--- config.mk ---
export PLATFORM = ihp-sg13g2
export DESIGN_NAME = axis_stream_arbiter
export DESIGN_NICKNAME = d
export VERILOG_FILES = /design/src/rtl/axis_arb_pkg.sv /design/src/rtl/axis_reg_slice.sv /design/src/rtl/axis_stream_arbiter.sv
export SDC_FILE = /design/constraint.sdc
export NUM_CORES = 1
export LEC_CHECK = 0
export BUFFER_PORTS_ARGS = -buffer_cell sg13g2_buf_2
export CAP_MARGIN = 20
export CORE_ASPECT_RATIO = 0.7
export CORE_UTILIZATION = 47
export DETAILED_ROUTE_END_ITERATION = 7
export PLACE_DENSITY = 0.82
export SLEW_MARGIN = 10
export SYNTH_ARGS = -nofsm -noshare
export SYNTH_HDL_FRONTEND = slang
export SYNTH_HIERARCHICAL = 1
export SYNTH_SLANG_ARGS = --single-unit
--- constraint.sdc ---
create_clock -name aclk -period 1.1 [get_ports aclk]
set_input_delay 0.11 -clock aclk [delete_from_list [all_inputs] [get_ports aclk]]
set_output_delay 0.11 -clock aclk [all_outputs]
set_load 0.01 [all_outputs]
--- src/rtl/axis_arb_pkg.sv ---
// Shared types and helpers for the two-source AXI-Stream arbiter.
package axis_arb_pkg;

    typedef enum logic [1:0] {
        IDLE   = 2'd0,
        GRANT0 = 2'd1,
        GRANT1 = 2'd2
    } state_t;

    localparam int ZW = 256;

    function automatic logic [ZW-1:0] zext(
        input logic [ZW-1:0] d,
        input int            w
    );
        logic [ZW-1:0] r;
        r = '0;
        for (int i = 0; i < ZW; i++) begin
            if (i < w) r[i] = d[i];
        end
        return r;
    endfunction

endpackage

--- src/rtl/axis_reg_slice.sv ---
// Single-stage AXIS output register; loads when empty or when the sink takes the held beat.
module axis_reg_slice #(
    parameter int W = 33
) (
    input  logic         aclk,
    input  logic         aresetn,
    input  logic         i_valid,
    input  logic [W-1:0] i_data,
    input  logic         i_ready,
    output logic         o_valid,
    output logic [W-1:0] o_data,
    output logic         o_ld
);

    logic         r_valid;
    logic [W-1:0] r_data;

    assign o_ld    = ~r_valid | i_ready;
    assign o_valid = r_valid;
    assign o_data  = r_data;

    always_ff @(posedge aclk or negedge aresetn) begin
        if (!aresetn) begin
            r_valid <= 1'b0;
            r_data  <= '0;
        end else if (o_ld) begin
            r_valid <= i_valid;
            if (i_valid) r_data <= i_data;
        end
    end

endmodule

--- src/rtl/axis_stream_arbiter.sv ---
// Round-robin burst arbiter merging two AXIS sources onto one tagged output.
module axis_stream_arbiter
    import axis_arb_pkg::*;
#(
    parameter int AXIS_TDATA_WIDTH_IN  = 16,
    parameter int AXIS_TDATA_WIDTH_OUT = 32,
    parameter int BURST_LEN            = 4
) (
    input  logic                            aclk,
    input  logic                            aresetn,
    input  logic                            S0_AXIS_tvalid,
    input  logic [AXIS_TDATA_WIDTH_IN-1:0]  S0_AXIS_tdata,
    output logic                            S0_AXIS_tready,
    input  logic                            S1_AXIS_tvalid,
    input  logic [AXIS_TDATA_WIDTH_IN-1:0]  S1_AXIS_tdata,
    output logic                            S1_AXIS_tready,
    input  logic                            M_AXIS_tready,
    output logic                            M_AXIS_tvalid,
    output logic [AXIS_TDATA_WIDTH_OUT-1:0] M_AXIS_tdata,
    output logic                            M_AXIS_tid,
    output logic [1:0]                      grant
);

    localparam int IW = AXIS_TDATA_WIDTH_IN;
    localparam int OW = AXIS_TDATA_WIDTH_OUT;
    localparam int CW = $clog2(BURST_LEN) + 1;

    if (IW > OW) begin : g_width_err
        $error("axis_stream_arbiter: input width exceeds output width");
    end
    if (BURST_LEN < 1) begin : g_burst_err
        $error("axis_stream_arbiter: BURST_LEN must be at least 1");
    end

    state_t        r_state;
    logic [CW-1:0] r_cnt;
    logic          r_last;
    logic [1:0]    r_grant;

    logic          w_ld;
    logic          w_sel1;
    logic          w_src_v;
    logic          w_acc;
    logic          w_pick0;
    logic          w_pick1;
    logic          w_burst_end;
    logic [IW-1:0] w_src_d;
    logic [OW-1:0] w_ext;
    logic [OW:0]   w_out;

    assign w_sel1  = (r_state == GRANT1);
    assign w_src_v = w_sel1 ? S1_AXIS_tvalid : S0_AXIS_tvalid;
    assign w_src_d = w_sel1 ? S1_AXIS_tdata : S0_AXIS_tdata;

    assign S0_AXIS_tready = (r_state == GRANT0) & w_ld;
    assign S1_AXIS_tready = w_sel1 & w_ld;

    assign w_acc = (S0_AXIS_tvalid & S0_AXIS_tready)
                 | (S1_AXIS_tvalid & S1_AXIS_tready);

    // Source 0 wins a tie only when source 1 was served last.
    assign w_pick0 = S0_AXIS_tvalid & (r_last | ~S1_AXIS_tvalid);
    assign w_pick1 = S1_AXIS_tvalid & ~w_pick0;

    assign w_burst_end = (r_cnt == CW'(BURST_LEN - 1));
    assign w_ext       = OW'(zext(ZW'(w_src_d), IW));

    axis_reg_slice #(
        .W (OW + 1)
    ) u_out (
        .aclk    (aclk),
        .aresetn (aresetn),
        .i_valid (w_acc),
        .i_data  ({w_sel1, w_ext}),
        .i_ready (M_AXIS_tready),
        .o_valid (M_AXIS_tvalid),
        .o_data  (w_out),
        .o_ld    (w_ld)
    );

    assign M_AXIS_tid   = w_out[OW];
    assign M_AXIS_tdata = w_out[OW-1:0];
    assign grant        = r_grant;

    always_ff @(posedge aclk or negedge aresetn) begin
        if (!aresetn) begin
            r_state <= IDLE;
            r_cnt   <= '0;
            r_last  <= 1'b1;
            r_grant <= 2'b00;
        end else begin
            unique case (r_state)
                IDLE: begin
                    if (w_pick0) begin
                        r_state <= GRANT0;
                        r_grant <= 2'b01;
                        r_last  <= 1'b0;
                        r_cnt   <= '0;
                    end else if (w_pick1) begin
                        r_state <= GRANT1;
                        r_grant <= 2'b10;
                        r_last  <= 1'b1;
                        r_cnt   <= '0;
                    end
                end
                GRANT0, GRANT1: begin
                    if (w_acc) begin
                        r_cnt <= r_cnt + CW'(1);
                        if (w_burst_end) begin
                            r_state <= IDLE;
                            r_grant <= 2'b00;
                        end
                    end else if (!w_src_v) begin
                        r_state <= IDLE;
                        r_grant <= 2'b00;
                    end
                end
                default: begin
                    r_state <= IDLE;
                    r_grant <= 2'b00;
                end
            endcase
        end
    end

endmodule

==> results.json <==
{
  "status": "finished with violations",
  "violations": "negative setup slack",
  "drc_errors": 0,
  "grt_max_degree": 9,
  "final_cells": 273,
  "clockBufferDepth": 2,
  "cts_inserted_buffers": 9,
  "insertion_delay_ps": 230,
  "clock-root-buffer": "buf_4",
  "hold_class": "primary input to flip-flop",
  "fp.coreArea_sq_um": 6830,
  "synth_warnings": 4,
  "ys_seq_elements": 40,
  "synth_commonest_cells": "dfrbpq_1, mux2_1, mux2_2, buf_8, o21ai_1",
  "placedCellCount": 238,
  "synth_cell_types": 24,
  "ys.flop_type": "dfrbpq_1",
  "skew_ps": 7.29,
  "hold_violations": 0,
  "cellLeakagePower_nw": 171,
  "die_h_um": 106,
  "initial_core_util_pct": 49.0,
  "grt_pass1_wl_mm": 10.2,
  "min_period_ps": 1100,
  "fp.dieArea_sq_um": 14300,
  "cap_violations": 0,
  "portBuffers": 74,
  "wirelength_mm": 6.95,
  "grt_pass1_vias": 1504,
  "end_kind": "flip-flop",
  "syn_inst": 132,
  "clk_transition_reported_paths_ps": 50,
  "cp_data_required_time_ps": 1210,
  "vdd_drop_max_uv": 8080,
  "drive_above_1_share_pct": 41.8,
  "overflow": 0,
  "drv_fanout": 0,
  "rsz0062_at_grt": "true",
  "track_usage_pct": 6.71,
  "drtIter0Drc": 45,
  "arrival_ps": 1210,
  "io_pins": 75,
  "cts_sinks": 40,
  "layout.nets": 305,
  "slew_violations": 0,
  "vias_per_cell": 5.09,
  "setup_violations": 4,
  "htreeDepth": 3,
  "syn_avg_cell_area_sq_um": 25.3,
  "ys_seq_area_share_pct": 58.6,
  "wl_per_cell_um": 25.5,
  "power_density_nw_per_um2": 1200,
  "die_x_um": 136,
  "maxSlewHeadroom_pct": 90.9,
  "place_ws_ps": -27.6,
  "yosysTopAreaCell": "dfrbpq_1",
  "ant_nets": 0,
  "power_w": 0.00557,
  "critical_path_class": "flip-flop to flip-flop",
  "synth_top_area_share_pct": 58.6,
  "synth_area_leaders": "dfrbpq_1, mux2_1, mux2_2, buf_8, o21ai_1",
  "first_pass_iters": 4,
  "tightestPinTransition_ps": 229,
  "gp_congestion": 0.470,
  "path_max_fanout": 8,
  "synth_most_common_cell": "dfrbpq_1",
  "antenna_found_initial": 0,
  "worst_slack_ps": -3.83,
  "post-route-period-util_pct": 100,
  "taps": 0,
  "critPathLaunchType": "flip-flop",
  "num_vias": 1390,
  "dpl.hpwl_mm": 5.44,
  "n_antenna_cell": 0,
  "cts_tree": "done",
  "area.growth.synth_to_final_pct": 38.6,
  "num_rows": 18,
  "syn_area_sq_um": 3350,
  "reg2reg_slack_ps": -4,
  "max_freq_mhz": 906
}
[flip-flops by register name, summed over array words and instances, names as in the netlist]
signal	cells
u_out/o_data	33
r_cnt	3
grant	2
r_last	1
u_out/o_valid	1
[logic make-up (layout without fill, tap and decap cells)]
family                    count (synthesis)  count (layout)  synth area share [%]
other                                     1              16                 0.217
and+or+nand+nor                          20              20                  5.53
muxes                                    50              50                  27.7
buffers and inverters                     8             134                  3.80
xor gates and xnor gates                  1               1                 0.434
AOI/OAI and AO/OA                        12              12                  3.74
DFF                                      40              40                  58.6
[layout by cell type, fill, tap and decap left out, drive strengths merged]
master,count
buf,130
mux2,50
dfrbpq,40
tielo,16
o21ai,4
nand2b,4
inv,4
nand2,4
nor2,3
nor2b,3
a21oi,3
and2,2
a22oi,2
a21o,2
nor3,1
xor2,1
nand3b,1
or2,1
nand3,1
a221oi,1
[cell type report]
type	instances	area (sq um)
flip-flops and latches	40	1970
multi-input cells	83	1250
inverters	4	32.7
fillers	333	2190
tie cells	16	116
clock buffers	16	181
repair buffers	114	1090
[metrics by stage]
stage | hold WS [ps] | utilization (%) | setup TNS, ps | instance area [sq um]
2_1_floorplan | 207 | - | 0 | 3460
3_3_place_gp | 306 | 62.3 | 0 | 4250
3_5_place_dp | 302 | 62.3 | -141 | 4250
4_1_cts | 56.3 | 65.0 | 0 | 4440
5_1_grt | 52.5 | 67.9 | -1290 | 4640
6_report | 72.8 | 67.9 | -8.48 | 4640
[worst max-delay path, stage by stage (launching register included)]
cell      delay (ps)
dfrbpq_2         210
inv_4             30
nand2_2           70
inv_4             40
a22oi_1           80
inv_1             70
nand2_2          150
buf_8            140
buf_8             80
mux2_1           120
[per-layer routing]
layer   vias to the layer above  global-route usage, %  wire length [um]
Metal1                      763                      -                 -
Metal2                      617                   16.5              3870
Metal3                       10                   11.0              3020
Metal4                        0                      0                67
Metal5                        -                      0                 0
[power by group]
| part | switching, W | total, W | internal, W |
|---|---|---|---|
| logic | 0.000670 | 0.00171 | 0.00104 |
| clock network | 0.000342 | 0.000713 | 0.000371 |
| registers | 0.000258 | 0.00315 | 0.00289 |
| total | 0.00127 | 0.00557 | 0.00430 |
[timing repair]
| action | CTS | global route |
|---|---|---|
| hold buffers | 0 | 0 |
| pin swaps | 0 | 2 |
| endpoints found under the setup margin | 13 | 33 |
| gates resized for setup | 0 | 11 |
| setup buffers | 1 | 19 |
[final timing paths]
check / cells past startpoint / start / end
max: 9 / grant[0] / u_out/o_data[24]
min: 3 / S0_AXIS_tvalid / grant[0]
max reg2reg: 9 / grant[0] / u_out/o_data[24]
min reg2reg: 1 / u_out/o_data[25] / u_out/o_data[25]
max in group asynchronous: 3 / aresetn / u_out/o_data[30]
min in group asynchronous: 1 / aresetn / u_out/o_data[12]
No activity file was read; power rests on OpenSTA's default activity.
